The PDK used here is IHP SG13G2 with a modified .lib file: the timing, capacitance and power values were changed, while the .lef, .gds and wire RC files are unchanged. All results below are for the modified .lib, and differ from what the original PDK gives.

--- config.mk ---
export PLATFORM = ihp-sg13g2
export DESIGN_NAME = mem_write_monitor
export DESIGN_NICKNAME = d
export VERILOG_FILES = /design/src/rtl/mem_write_monitor.sv
export SDC_FILE = /design/constraint.sdc
export NUM_CORES = 2
export LEC_CHECK = 0
export BUFFER_PORTS_ARGS = -buffer_cell sg13g2_buf_2
export CAP_MARGIN = 10
export CORE_MARGIN = 25
export CORE_UTILIZATION = 55
export DETAILED_ROUTE_END_ITERATION = 7
export LIB_FILES = /design/modified/sg13g2_stdcell_typ_1p20V_25C.lib
export PLACE_DENSITY = 0.75
export SLEW_MARGIN = 15
export SYNTH_ARGS = -nofsm -noshare
export SYNTH_HDL_FRONTEND = slang
export SYNTH_SLANG_ARGS = --single-unit
export TNS_END_PERCENT = 5
--- constraint.sdc ---
create_clock -name clk -period 1.8 [get_ports clk]
set_clock_uncertainty 0.15 [all_clocks]
set_input_delay 0.09 -clock clk [delete_from_list [all_inputs] [get_ports clk]]
set_output_delay 0.09 -clock clk [all_outputs]
set_load 0.02 [all_outputs]
--- src/rtl/mem_write_monitor.sv ---
// Store-signature monitor for the data-memory write port.
// Flags a pass on a table hit or a timeout, then pulses stop after a drain.
module mem_write_monitor #(
    parameter int ADDR_W  = 64,
    parameter int DATA_W  = 64,
    parameter int NUM_CHK = 8,
    parameter int CNT_W   = 32,
    parameter int TIMEOUT = 10000,
    parameter int DRAIN   = 10,
    localparam int IDX_W  = (NUM_CHK > 1) ? $clog2(NUM_CHK) : 1
) (
    input  logic              clk,
    input  logic              reset,
    input  logic [1:0]        memwrite,
    input  logic [ADDR_W-1:0] dataadr,
    input  logic [DATA_W-1:0] writedata,
    input  logic              cfg_we,
    input  logic [IDX_W-1:0]  cfg_idx,
    input  logic              cfg_en,
    input  logic [ADDR_W-1:0] cfg_addr,
    input  logic [DATA_W-1:0] cfg_data,
    output logic              busy,
    output logic              done,
    output logic              pass,
    output logic              timeout,
    output logic              stop,
    output logic [IDX_W-1:0]  hit_idx,
    output logic [CNT_W-1:0]  hit_cycle,
    output logic [CNT_W-1:0]  cycle_cnt,
    output logic [CNT_W-1:0]  wr_cnt
);

    localparam logic [1:0] S_RUN   = 2'd0;
    localparam logic [1:0] S_DRAIN = 2'd1;
    localparam logic [1:0] S_DONE  = 2'd2;

    localparam logic [CNT_W-1:0] TMO_LAST = CNT_W'(TIMEOUT - 1);
    localparam logic [CNT_W-1:0] DRAIN_LD = (DRAIN > 0) ? CNT_W'(DRAIN - 1) : '0;
    localparam logic [CNT_W-1:0] ONE      = CNT_W'(1);
    localparam logic [IDX_W:0]   NCHK     = (IDX_W + 1)'(NUM_CHK);

    logic              en_q   [NUM_CHK];
    logic [ADDR_W-1:0] addr_q [NUM_CHK];
    logic [DATA_W-1:0] data_q [NUM_CHK];

    logic [1:0]       state_q, state_d;
    logic [CNT_W-1:0] cyc_q, cyc_d;
    logic [CNT_W-1:0] wcnt_q, wcnt_d;
    logic [CNT_W-1:0] dcnt_q, dcnt_d;
    logic [CNT_W-1:0] hcyc_q, hcyc_d;
    logic [IDX_W-1:0] idx_q, idx_d;
    logic             pass_q, pass_d;
    logic             tmo_q, tmo_d;
    logic             stop_q, stop_d;

    logic             wr;
    logic             hit;
    logic [IDX_W-1:0] hit_sel;

    // Case-equality keeps X/Z on the bus from ever producing a hit.
    assign wr = ((|memwrite) === 1'b1);

    always_comb begin
        hit     = 1'b0;
        hit_sel = '0;
        for (int i = NUM_CHK - 1; i >= 0; i--) begin
            if (wr && en_q[i] &&
                (dataadr === addr_q[i]) &&
                (writedata === data_q[i])) begin
                hit     = 1'b1;
                hit_sel = IDX_W'(i);
            end
        end
    end

    always_ff @(posedge clk) begin
        if (reset) begin
            for (int i = 0; i < NUM_CHK; i++) begin
                en_q[i]   <= 1'b0;
                addr_q[i] <= '0;
                data_q[i] <= '0;
            end
        end else if (cfg_we && ({1'b0, cfg_idx} < NCHK)) begin
            en_q[cfg_idx]   <= cfg_en;
            addr_q[cfg_idx] <= cfg_addr;
            data_q[cfg_idx] <= cfg_data;
        end
    end

    always_comb begin
        state_d = state_q;
        cyc_d   = cyc_q;
        wcnt_d  = wcnt_q;
        dcnt_d  = dcnt_q;
        hcyc_d  = hcyc_q;
        idx_d   = idx_q;
        pass_d  = pass_q;
        tmo_d   = tmo_q;
        if (state_q != S_DONE && wr && wcnt_q != '1)
            wcnt_d = wcnt_q + ONE;
        unique case (state_q)
            S_RUN: begin
                cyc_d = cyc_q + ONE;
                if (hit) begin
                    pass_d  = 1'b1;
                    idx_d   = hit_sel;
                    hcyc_d  = cyc_q;
                    dcnt_d  = DRAIN_LD;
                    state_d = (DRAIN == 0) ? S_DONE : S_DRAIN;
                end else if (cyc_q == TMO_LAST) begin
                    tmo_d   = 1'b1;
                    state_d = S_DONE;
                end
            end
            S_DRAIN: begin
                if (dcnt_q == '0)
                    state_d = S_DONE;
                else
                    dcnt_d = dcnt_q - ONE;
            end
            default: ;
        endcase
        stop_d = (state_d == S_DONE) && (state_q != S_DONE);
    end

    always_ff @(posedge clk) begin
        if (reset) begin
            state_q <= S_RUN;
            cyc_q   <= '0;
            wcnt_q  <= '0;
            dcnt_q  <= '0;
            hcyc_q  <= '0;
            idx_q   <= '0;
            pass_q  <= 1'b0;
            tmo_q   <= 1'b0;
            stop_q  <= 1'b0;
        end else begin
            state_q <= state_d;
            cyc_q   <= cyc_d;
            wcnt_q  <= wcnt_d;
            dcnt_q  <= dcnt_d;
            hcyc_q  <= hcyc_d;
            idx_q   <= idx_d;
            pass_q  <= pass_d;
            tmo_q   <= tmo_d;
            stop_q  <= stop_d;
        end
    end

    assign busy      = (state_q != S_DONE);
    assign done      = (state_q == S_DONE);
    assign pass      = pass_q;
    assign timeout   = tmo_q;
    assign stop      = stop_q;
    assign hit_idx   = idx_q;
    assign hit_cycle = hcyc_q;
    assign cycle_cnt = cyc_q;
    assign wr_cnt    = wcnt_q;

endmodule

--- ihp-sg13g2_excerpts/config.mk ---
# Some lines of ihp-sg13g2/config.mk
# A value set with ?= is a default, which the design's own settings replace.
export DONT_USE_CELLS += \
sg13g2_lgcp_1 \
sg13g2_sighold \
sg13g2_slgcp_1 \
sg13g2_dfrbp_2
export MIN_ROUTING_LAYER    ?= Metal2
export MAX_ROUTING_LAYER    ?= Metal5
--- ihp-sg13g2_excerpts/tech.lef ---
# Some lines of ihp-sg13g2/lef/sg13g2_tech.lef
LAYER Metal2
  TYPE ROUTING ;
  DIRECTION VERTICAL ;
  PITCH 0.48 ;
  WIDTH 0.20 ;
END Metal2
LAYER Metal3
  TYPE ROUTING ;
  DIRECTION HORIZONTAL ;
  PITCH 0.42 ;
  WIDTH 0.20 ;
END Metal3
LAYER Metal4
  TYPE ROUTING ;
  DIRECTION VERTICAL ;
  PITCH 0.48 ;
  WIDTH 0.20 ;
END Metal4
LAYER Metal5
  TYPE ROUTING ;
  DIRECTION HORIZONTAL ;
  PITCH 0.42 ;
  WIDTH 0.20 ;
END Metal5
# Some lines of ihp-sg13g2/lef/sg13g2_stdcell.lef
SITE CoreSite
  CLASS CORE ;
  SIZE 0.48 BY 3.78 ;
END CoreSite
--- ihp-sg13g2_excerpts/setRC.tcl ---
# Some lines of ihp-sg13g2/setRC.tcl
# kohm/um and pF/um, for estimates until the routed wires are extracted.
set_layer_rc -layer Metal2 -resistance 2.53519E-03 -capacitance 1.69121E-04
set_layer_rc -layer Metal3 -resistance 1.54329E-03 -capacitance 1.82832E-04
set_layer_rc -layer Metal4 -resistance 6.31424E-04 -capacitance 1.66454E-04
set_layer_rc -layer Metal5 -resistance 6.84051E-04 -capacitance 8.57431E-05
set_wire_rc -signal -resistance 2.07259E-03 -capacitance 1.73072E-04
set_wire_rc -clock -resistance 2.48603E-03 -capacitance 1.44812E-04
--- ihp-sg13g2_excerpts/modified/cells.lib ---
/* Modified .lib (not the original IHP SG13G2 values) */
/* An excerpt, not the whole library; the values are the modified ones that the flow read. It holds,
   for a selection of cell families, the type with the most instances after synthesis. It also
   covers part of the worst setup path after layout. Delay tables are given for some arcs of that
   path, cut to the rows and columns near its slews and loads. Of an arc's conditions, only those
   that set its delay on the path are kept. Further tables are examples, with their first few index
   points only. Everything else is left out. */
/* /design/modified/sg13g2_stdcell_typ_1p20V_25C.lib (modified) */
library (sg13g2_stdcell_typ_1p20V_25C) {
  delay_model : table_lookup;
  capacitive_load_unit (1,pf);
  leakage_power_unit : "1pW";
  time_unit : "1ns";
  voltage_unit : "1V";
  input_threshold_pct_fall : 50;
  input_threshold_pct_rise : 50;
  nom_voltage : 1.2;
  output_threshold_pct_fall : 50;
  output_threshold_pct_rise : 50;
  slew_lower_threshold_pct_fall : 20;
  slew_lower_threshold_pct_rise : 20;
  slew_upper_threshold_pct_fall : 80;
  slew_upper_threshold_pct_rise : 80;
  power_lut_template (POWER_7x7ds1) {
    variable_1 : input_transition_time;
    variable_2 : total_output_net_capacitance;
  }
  lu_table_template (TIMING_DELAY_7x7ds1) {
    variable_1 : input_net_transition;
    variable_2 : total_output_net_capacitance;
  }
  power_lut_template (passive_POWER_7x1ds1) {
    variable_1 : input_transition_time;
  }
  cell (sg13g2_a21oi_1) {
    area : 9.072;
    cell_leakage_power : 123.635;
    pin (Y) {
      direction : "output";
      function : "!((A1*A2)+B1)";
      max_capacitance : 0.3;
      timing () {
        related_pin : "B1";
        timing_sense : negative_unate;
        timing_type : combinational;
        when : "(A1 * !A2)";
        cell_fall (TIMING_DELAY_7x7ds1) {
          index_1 ("0.0966, 0.174");
          index_2 ("0.001, 0.0234, 0.039");
          values ( \
            "0.0273101, 0.0747243, 0.0981348", \
            "0.0344983, 0.0961118, 0.123558" \
          );
        }
      }
    }
    pin (A1) {
      direction : "input";
      capacitance : 0.0022303;
      rise_capacitance : 0.00220958;
      fall_capacitance : 0.00225102;
    }
    pin (A2) {
      direction : "input";
      capacitance : 0.00225662;
      rise_capacitance : 0.00229091;
      fall_capacitance : 0.00222234;
    }
    pin (B1) {
      direction : "input";
      capacitance : 0.00212993;
      rise_capacitance : 0.00218211;
      fall_capacitance : 0.00207776;
    }
  }
  cell (sg13g2_and2_1) {
    area : 9.072;
    cell_leakage_power : 264.211;
    pin (X) {
      direction : "output";
      function : "(A*B)";
      max_capacitance : 0.3;
      timing () {
        related_pin : "A";
        timing_sense : positive_unate;
        timing_type : combinational;
        cell_rise (TIMING_DELAY_7x7ds1) {
          index_1 ("0.0186, 0.0966, 0.174");
          index_2 ("0.001, 0.0234");
          values ( \
            "0.0576788, 0.117521", \
            "0.0856839, 0.146373", \
            "0.104062, 0.16547" \
          );
        }
      }
    }
    pin (A) {
      direction : "input";
      capacitance : 0.00211032;
      rise_capacitance : 0.00211183;
      fall_capacitance : 0.00210881;
    }
    pin (B) {
      direction : "input";
      capacitance : 0.00210498;
      rise_capacitance : 0.00214928;
      fall_capacitance : 0.00206067;
    }
  }
  cell (sg13g2_buf_1) {
    area : 7.2576;
    cell_leakage_power : 210.705;
    pin (X) {
      direction : "output";
      function : "A";
      max_capacitance : 0.3;
    }
    pin (A) {
      direction : "input";
      capacitance : 0.00162964;
      rise_capacitance : 0.00165077;
      fall_capacitance : 0.00160852;
    }
  }
  cell (sg13g2_buf_2) {
    area : 9.072;
    pin (X) {
      direction : "output";
      function : "A";
      max_capacitance : 0.6;
      timing () {
        related_pin : "A";
        timing_sense : positive_unate;
        timing_type : combinational;
        cell_rise (TIMING_DELAY_7x7ds1) {
          index_1 ("0.0186, 0.0966, 0.174");
          index_2 ("0.001, 0.0468, 0.078");
          values ( \
            "0.0364444, 0.0820313, 0.110479", \
            "0.0607805, 0.10707, 0.135486", \
            "0.0765265, 0.123779, 0.152238" \
          );
        }
      }
    }
    pin (A) {
      direction : "input";
      capacitance : 0.00188587;
      rise_capacitance : 0.00191736;
      fall_capacitance : 0.00185437;
    }
  }
  cell (sg13g2_dfrbpq_1) {
    area : 48.9888;
    cell_leakage_power : 607.514;
    pin (Q) {
      direction : "output";
      function : "IQ";
      max_capacitance : 0.3;
      timing () {
        related_pin : "CLK";
        timing_sense : non_unate;
        timing_type : rising_edge;
        cell_rise (TIMING_DELAY_7x7ds1) {
          index_1 ("0.0186, 0.0966");
          index_2 ("0.001, 0.0234, 0.039");
          values ( \
            "0.104729, 0.148443, 0.177464", \
            "0.129902, 0.174, 0.2031" \
          );
        }
      }
    }
    pin (CLK) {
      direction : "input";
      capacitance : 0.00265889;
      rise_capacitance : 0.00285058;
      fall_capacitance : 0.00243526;
      internal_power () {
        rise_power (passive_POWER_7x1ds1) {
          index_1 ("0.0186, 0.0966");
          values ( \
            "0.00839557, 0.00810198" \
          );
        }
      }
    }
    pin (D) {
      direction : "input";
      capacitance : 0.00136284;
      rise_capacitance : 0.00135315;
      fall_capacitance : 0.00137253;
    }
    pin (RESET_B) {
      direction : "input";
      capacitance : 0.00488319;
      rise_capacitance : 0.00489273;
      fall_capacitance : 0.00487524;
    }
    ff (IQ,IQN) {
      clear : "RESET_B'";
      clocked_on : "CLK";
      next_state : "D";
    }
  }
  cell (sg13g2_inv_1) {
    area : 5.4432;
    cell_leakage_power : 87.5744;
    pin (Y) {
      direction : "output";
      function : "!(A)";
      max_capacitance : 0.3;
      timing () {
        related_pin : "A";
        timing_sense : negative_unate;
        timing_type : combinational;
        cell_rise (TIMING_DELAY_7x7ds1) {
          index_1 ("0.0186, 0.0966, 0.174");
          index_2 ("0.001, 0.0234");
          values ( \
            "0.0166574, 0.0687665", \
            "0.0322651, 0.103177", \
            "0.040062, 0.130434" \
          );
        }
      }
    }
    pin (A) {
      direction : "input";
      capacitance : 0.00286745;
      rise_capacitance : 0.0029192;
      fall_capacitance : 0.00281571;
    }
  }
  cell (sg13g2_mux2_1) {
    area : 18.144;
    cell_leakage_power : 559.19;
    pin (X) {
      direction : "output";
      function : "(!S*A0)+(S*A1)";
      max_capacitance : 0.3;
      timing () {
        related_pin : "A0";
        timing_sense : positive_unate;
        timing_type : combinational;
        cell_rise (TIMING_DELAY_7x7ds1) {
          index_1 ("0.0186, 0.0966, 0.174");
          index_2 ("0.001, 0.0234");
          values ( \
            "0.0451022, 0.0854183", \
            "0.0653764, 0.105882", \
            "0.0791729, 0.120189" \
          );
        }
      }
    }
    pin (A0) {
      direction : "input";
      capacitance : 0.00219663;
      rise_capacitance : 0.00223018;
      fall_capacitance : 0.00216308;
    }
    pin (A1) {
      direction : "input";
      capacitance : 0.00227884;
      rise_capacitance : 0.00231225;
      fall_capacitance : 0.00224543;
    }
    pin (S) {
      direction : "input";
      capacitance : 0.00398974;
      rise_capacitance : 0.00402631;
      fall_capacitance : 0.00395318;
    }
  }
  cell (sg13g2_nand2_1) {
    area : 7.2576;
    cell_leakage_power : 178.74;
    pin (Y) {
      direction : "output";
      function : "!(A*B)";
      max_capacitance : 0.3;
      internal_power () {
        related_pin : "B";
        rise_power (POWER_7x7ds1) {
          index_1 ("0.0186, 0.0966");
          index_2 ("0.001, 0.0234");
          values ( \
            "0.00201406, 0.00216639", \
            "0.00185655, 0.00202584" \
          );
        }
      }
    }
    pin (A) {
      direction : "input";
      capacitance : 0.00251076;
      rise_capacitance : 0.00254705;
      fall_capacitance : 0.00247447;
    }
    pin (B) {
      direction : "input";
      capacitance : 0.00259096;
      rise_capacitance : 0.00269355;
      fall_capacitance : 0.00248837;
    }
  }
  cell (sg13g2_nand4_1) {
    area : 10.8864;
    pin (Y) {
      direction : "output";
      function : "!(A*B*C*D)";
      max_capacitance : 0.3;
      timing () {
        related_pin : "D";
        timing_sense : negative_unate;
        timing_type : combinational;
        cell_fall (TIMING_DELAY_7x7ds1) {
          index_1 ("0.174, 0.3294, 0.6408");
          index_2 ("0.001, 0.0234");
          values ( \
            "0.067045, 0.166121", \
            "0.0808197, 0.187628", \
            "0.099446, 0.22386" \
          );
        }
      }
    }
    pin (A) {
      direction : "input";
      capacitance : 0.0024978;
      rise_capacitance : 0.00252515;
      fall_capacitance : 0.00247043;
    }
    pin (B) {
      direction : "input";
      capacitance : 0.002619;
      rise_capacitance : 0.00270307;
      fall_capacitance : 0.00253491;
    }
    pin (C) {
      direction : "input";
      capacitance : 0.00263529;
      rise_capacitance : 0.00273043;
      fall_capacitance : 0.00254016;
    }
    pin (D) {
      direction : "input";
      capacitance : 0.00260943;
      rise_capacitance : 0.0027155;
      fall_capacitance : 0.00250336;
    }
  }
  cell (sg13g2_nor4_1) {
    area : 10.8864;
    cell_leakage_power : 137.671;
    pin (Y) {
      direction : "output";
      function : "!(A+B+C+D)";
      max_capacitance : 0.3;
      timing () {
        related_pin : "B";
        timing_sense : negative_unate;
        timing_type : combinational;
        cell_rise (TIMING_DELAY_7x7ds1) {
          index_1 ("0.0186, 0.0966");
          index_2 ("0.001, 0.0234");
          values ( \
            "0.0876687, 0.298475", \
            "0.107468, 0.319245" \
          );
        }
      }
    }
    pin (A) {
      direction : "input";
      capacitance : 0.00250887;
      rise_capacitance : 0.00248002;
      fall_capacitance : 0.00253772;
    }
    pin (B) {
      direction : "input";
      capacitance : 0.00252252;
      rise_capacitance : 0.00251485;
      fall_capacitance : 0.00253018;
    }
    pin (C) {
      direction : "input";
      capacitance : 0.00249676;
      rise_capacitance : 0.00250838;
      fall_capacitance : 0.00248512;
    }
    pin (D) {
      direction : "input";
      capacitance : 0.00237938;
      rise_capacitance : 0.00245655;
      fall_capacitance : 0.00230221;
    }
  }
  cell (sg13g2_o21ai_1) {
    area : 9.072;
    cell_leakage_power : 177.296;
    pin (Y) {
      direction : "output";
      function : "!((A1+A2)*B1)";
      max_capacitance : 0.3;
      timing () {
        related_pin : "A1";
        timing_sense : negative_unate;
        timing_type : combinational;
        cell_rise (TIMING_DELAY_7x7ds1) {
          index_1 ("0.0186, 0.0966");
          index_2 ("0.001, 0.0234, 0.039");
          values ( \
            "0.0588205, 0.196792, 0.291266", \
            "0.0839065, 0.225308, 0.320031" \
          );
        }
      }
      internal_power () {
        related_pin : "B1";
        rise_power (POWER_7x7ds1) {
          index_1 ("0.0186, 0.0966, 0.174");
          index_2 ("0.001, 0.0234");
          values ( \
            "0.00105295, 0.00137225", \
            "0.00095759, 0.0012255", \
            "0.00104978, 0.00113556" \
          );
        }
      }
    }
    pin (A1) {
      direction : "input";
      capacitance : 0.00262981;
      rise_capacitance : 0.00270206;
      fall_capacitance : 0.00255756;
    }
    pin (A2) {
      direction : "input";
      capacitance : 0.00260567;
      rise_capacitance : 0.00275148;
      fall_capacitance : 0.00245985;
    }
    pin (B1) {
      direction : "input";
      capacitance : 0.00250351;
      rise_capacitance : 0.0025737;
      fall_capacitance : 0.00243332;
    }
  }
  cell (sg13g2_or4_1) {
    area : 14.5152;
    cell_leakage_power : 275.522;
    pin (X) {
      direction : "output";
      function : "(A+B+C+D)";
      max_capacitance : 0.3;
      timing () {
        related_pin : "A";
        timing_sense : positive_unate;
        timing_type : combinational;
        cell_rise (TIMING_DELAY_7x7ds1) {
          index_1 ("0.0186, 0.0966");
          index_2 ("0.001, 0.0234");
          values ( \
            "0.0412055, 0.0836865", \
            "0.0674843, 0.109872" \
          );
        }
      }
    }
    pin (A) {
      direction : "input";
      capacitance : 0.00219967;
      rise_capacitance : 0.00221087;
      fall_capacitance : 0.00218848;
    }
    pin (B) {
      direction : "input";
      capacitance : 0.00212258;
      rise_capacitance : 0.00215241;
      fall_capacitance : 0.00209275;
    }
    pin (C) {
      direction : "input";
      capacitance : 0.00209473;
      rise_capacitance : 0.00213806;
      fall_capacitance : 0.00205141;
    }
    pin (D) {
      direction : "input";
      capacitance : 0.00202495;
      rise_capacitance : 0.00211358;
      fall_capacitance : 0.00193631;
    }
  }
  cell (sg13g2_tiehi) {
    area : 7.2576;
    cell_leakage_power : 91.1638;
    pin (L_HI) {
      direction : "output";
      function : "1";
    }
  }
  cell (sg13g2_xnor2_1) {
    area : 14.5152;
    cell_leakage_power : 399.272;
    pin (Y) {
      direction : "output";
      function : "!(A^B)";
      max_capacitance : 0.3;
      timing () {
        related_pin : "B";
        timing_sense : non_unate;
        timing_type : combinational;
        cell_rise (TIMING_DELAY_7x7ds1) {
          index_1 ("0.0186, 0.0966, 0.174");
          index_2 ("0.001, 0.0234, 0.039, 0.0648");
          values ( \
            "0.0457258, 0.174804, 0.262126, 0.406291", \
            "0.0731759, 0.209736, 0.29734, 0.44162", \
            "0.0903915, 0.242982, 0.331526, 0.47582" \
          );
        }
      }
    }
    pin (A) {
      direction : "input";
      capacitance : 0.00399147;
      rise_capacitance : 0.00401504;
      fall_capacitance : 0.00396791;
    }
    pin (B) {
      direction : "input";
      capacitance : 0.0036127;
      rise_capacitance : 0.00362782;
      fall_capacitance : 0.00359758;
    }
  }
}
The following results are with the modified .lib, not the original.
# The excerpt's cells in the synthesized netlist
# synth_cell_usage
cell_type	count	area_um2
nand2_1	2051	14885.3
dfrbpq_1	1168	57218.9
o21ai_1	1051	9534.7
buf_1	671	4869.8
nand4_1	544	5922.2
xnor2_1	374	5428.7
nor4_1	217	2362.3
inv_1	136	740.3
buf_2	117	1061.4
a21oi_1	77	698.5
or4_1	25	362.9
and2_1	23	208.7
mux2_1	2	36.3
tiehi	1	7.3
other types (23)	1904	20179.3
all cells	8361	123516.6

# Worst setup path after layout, arc by arc
# With extracted wires. A load is pins plus wire; the timer also models wire resistance, so a delay can differ from the table's value at that load.
# layout_launch
path_kind	register -> register
launch_clk_at_ns	0.2459
# layout_arcs
cell_type	pins	edges	input_wire_delay_ns	input_slew_ns	fanout	load_pF	arc_delay_ns
dfrbpq_1	CLK -> Q	rise -> rise	0.0000	0.0151	2	0.0181	0.1368
xnor2_1	B -> Y	rise -> rise	0.0004	0.0544	1	0.0352	0.2561
nand2_1	B -> Y	rise -> fall	0.0022	0.3007	2	0.0565	0.2042
nor3_1	A -> Y	fall -> rise	0.0042	0.1835	1	0.0218	0.2467
nand4_1	D -> Y	rise -> fall	0.0006	0.2399	2	0.0234	0.1747
buf_1	A -> X	fall -> fall	0.0007	0.1518	1	0.0031	0.0684
nor4_1	B -> Y	fall -> rise	0.0000	0.0162	1	0.0050	0.1244
a21oi_1	B1 -> Y	rise -> fall	0.0000	0.1170	2	0.0320	0.0932
nand4_1	D -> Y	fall -> rise	0.0014	0.1209	3	0.0363	0.1015
buf_4	A -> X	rise -> rise	0.0020	0.0938	6	0.0310	0.0881
buf_2	A -> X	rise -> rise	0.0008	0.0314	5	0.0199	0.0592
nand3_1	C -> Y	rise -> fall	0.0001	0.0328	1	0.0077	0.0544
a21oi_1	A2 -> Y	fall -> rise	0.0001	0.0492	1	0.0027	0.0471
# layout_capture
arrival_ns	1.9130
t_required_ns	1.8140
slack_ns	-0.0990

The following results are with the modified .lib, not the original.
==> summary.md <==
| Metric | Value |
|---|---|
| Cell Rows | 124 |
| Hold Path Class | reg2reg |
| DR iter-0 viols | 11.8k |
| Part of the Yosys area used for sequential elements | 46.3% |
| Fill cells | 10.9k |
| CTS sink cnt | 1168 |
| Nets | 11.0k |
| Largest family of logic cells by synthesized area | simple AND/OR/NAND/NOR gates |
| Maxcap violations | 0 |
| Finished Cell Area | 150000 µm² |
| Part of the cycle the worst path needs | 105% |
| Unrepaired setup endpoints after global routing | true |
| CTS root buffer | buf_16 |
| Clock-pin slew on the worst setup and hold paths | 0.02 ns |
| Tmin final | 1.90 ns |
| P_int | 45800 µW |
| Htree depth | 5 |
| Final wirelength | 563 mm |
| Area grow syn2layout | 21.7% |
| Clk pwr share | 42.5% |
| Outcome | finished with violations |
| Num ports | 369 |
| Synthesized area | 124000 µm² |
| Simple-gate share of the synthesized area | 29.7% |
| Top post-synthesis cells by count | nand2_1 (2051), dfrbpq_1 (1168), o21ai_1 (1051) |
| Clock Tree Buf Depth | 4 |
| CP startpoint kind | flip-flop |
| Fin. Hold Viols | 0 |
| WS Path Type | reg2reg |
| Die W | 524 µm |
| Gr usage total | 25.6% |
| Count leader, synth | nand2_1 |
| Total CTS buffers | 196 |
| Largest net degree at the start of global routing | 17 |
| Sw power | 12300 µW |
| Finish-stage setup viols | 62 |
| Post-synth top area share | 46.3% |
| Layout cell share with drive strength beyond 1 | 7.49% |
| Tapcells | 0 |
| DRC viols | 0 |
| Buffers on Ports | 368 |
| TritonCTS clock tree | built |
| Synth Register Bits | 1168 |
| Compound-gate portion of the synthesized area | 9.81% |
| Die Height | 524 µm |
| Crit Path Max Fanout | 6 |
| Synth cell types | 37 |
| Placed Instance Area | 137000 µm² |
| First-pass GRT wire length | 722 mm |
| Min setup slack post-route | -0.0990 ns |
| Syn_area_per_cell | 14.8 µm² |
| Max-fanout violation count | 1 |
| Maximum vdd drop | 18200 µV |
| XOR/XNOR Fraction of Synth Area | 6.76% |
| Core Region | 222000 µm² |
| Setup WS pre-CTS | -0.418 ns |
| Remaining global-route overflow | 0 |
| Synth top area cells | dfrbpq_1 (46%), nand2_1 (12%), o21ai_1 (7.7%) |
| Critical path endpoint category | flip-flop |
| Post-Synthesis Cells | 8361 |
| DP HPWL | 473 mm |
| Comb power frac | 9.8% |
| ANT nets after route | 0 |
| Mux contribution to synthesized area | 0.0294% |
| Die area | 274000 µm² |
| Total power | 58200 µW |
| Critical Path RT | 1.81 ns |
| Later-pin clock latency in the skew report | 0.26 ns |
| Flop pwr share | 47.7% |
| Dominant synthesized flop cell | dfrbpq_1 |
| Sw frac | 21.2% |
| TritonRoute pass-1 iters | 6 |
| Lkg Pwr | 8.49 µW |
| Data arrival time of the worst path | 1.91 ns |
| Initial Util | 55.7% |
| Initial antenna violation count | 0 |
| Vias in the first global route | 69.2k |
| Worst Tran Pin Value | 0.486 ns |
| Max-Slew Margin vs Limit | 80.6% |
| Power Dens Cells | 387 nW/µm² |
| Yosys top cell by area | dfrbpq_1 |
| # diodes | 0 |
| Yosys warning count | 1 |
| Total Neg Setup Slack | -3.75 ns |
| Vias per inst | 7.24 |
| Violated checks | fanout limit, setup timing |
| Slew Limit Fails | 0 |
| Vias | 77.6k |
| FMAX | 527 MHz |
| Final hold slack | 0.0322 ns |
| GPL Wtd Cong | 0.924 |
| Wire per inst | 52.5 µm |
per-stage QoR:
step | util [%] | cells
detailed placement | 61.6 | 10300
finish | 67.8 | 10700
CTS | 67.7 | 10700
global route | 67.8 | 10700
global placement | 61.6 | 10300
floorplan | - | 9528
registers in the layout, indices dropped and copies added, names as in the netlist:
signal and cells:
addr_q 512, pass 1, data_q 512, wr_cnt 32, cycle_cnt 32, hit_idx 3, stop 1, timeout 1
state_q 2, hit_cycle 32, en_q 8, dcnt_q 32
timing repair:
item / CTS / global route
hold endpoints to repair: 1057 / 1
resized for setup: 18 / 17
pin swaps: 22 / 11
endpoints found under the setup margin: 71 / 65
hold buffers: 234 / 1
setup buffers: 2 / 3
cell families after synthesis:
family | count (synthesis)
flip-flops | 1168
AO/OA/AOI/OAI | 1282
multiplexers | 2
XOR/XNOR | 575
buffers and inverters | 1059
AND/OR/NAND/NOR | 4274
other | 1
final cells by class:
type                    instances  area, µm²  area share, %
tie cells                    1168       8480           5.64
flip-flops and latches       1168      57200           38.1
multi-input cells            6133      57200           38.1
inverters                     137        748          0.497
repair buffers               1906      17100           11.4
clock buffers                 210       9530           6.34
clock inverters                 2       12.7        0.00845
critical path: stages (launching register included):
cell	delay, ns
dfrbpq_1	0.14
xnor2_1	0.26
nand2_1	0.20
nor3_1	0.25
nand4_1	0.17
buf_1	0.07
nor4_1	0.12
a21oi_1	0.09
nand4_1	0.10
buf_4	0.09
buf_2	0.06
nand3_1	0.05
a21oi_1	0.05
layer usage:
metal / GRT usage, % / up-vias / routed length [µm]
Metal1: - / 32300 / -
Metal2: 49.2 / 35700 / 193000
Metal3: 38.9 / 7790 / 229000
Metal4: 10.8 / 1860 / 104000
Metal5: 4.75 / - / 37800
cells in the final DEF, fill, tap and decap left out, types with 13 or more instances in the layout:
master         count
dlygate4sd3_1    235
a22oi_1           61
a221oi_1          23
nor4_1           210
tiehi           1168
nor4_2            15
inv_1            137
xor2_1           201
a21oi_1           74
buf_16           210
nand2_1         2050
nand4_1          544
and3_1            13
a21o_1            69
dfrbpq_1        1165
nor2b_1          139
and4_1            20
and2_1            23
buf_2            547
o21ai_1         1051
nor2_1           148
nand2b_1         802
buf_1           1113
xnor2_1          374
nand3_1          128
or4_1             25
nor3_1           132
final timing paths:
| kind | startpoint | to | slack [ns] | cells past startpoint |
|---|---|---|---|---|
| setup / recovery | addr_q[4][58]$_SDFFCE_PN0P_ | hit_cycle[12]$_SDFFE_PP0P_ | -0.1 | 12 |
| hold / removal | timeout$_SDFFE_PP0P_ | timeout$_SDFFE_PP0P_ | 0.03 | 2 |
| setup reg to reg | addr_q[4][58]$_SDFFCE_PN0P_ | hit_cycle[12]$_SDFFE_PP0P_ | -0.1 | 12 |
| hold reg to reg | timeout$_SDFFE_PP0P_ | timeout$_SDFFE_PP0P_ | 0.03 | 2 |
power groups by stage:
stage               Sequential, µW  Combinational [µW]  Clock (µW)
detailed placement           27900                4910           0
CTS                          27700                5260       24300
global route                 27800                5700       25300
finish                       27800                5680       24700
floorplan                    27600                2500           0
global placement             27800                4900           0
Note: power is estimated with default switching activity, not from simulation.
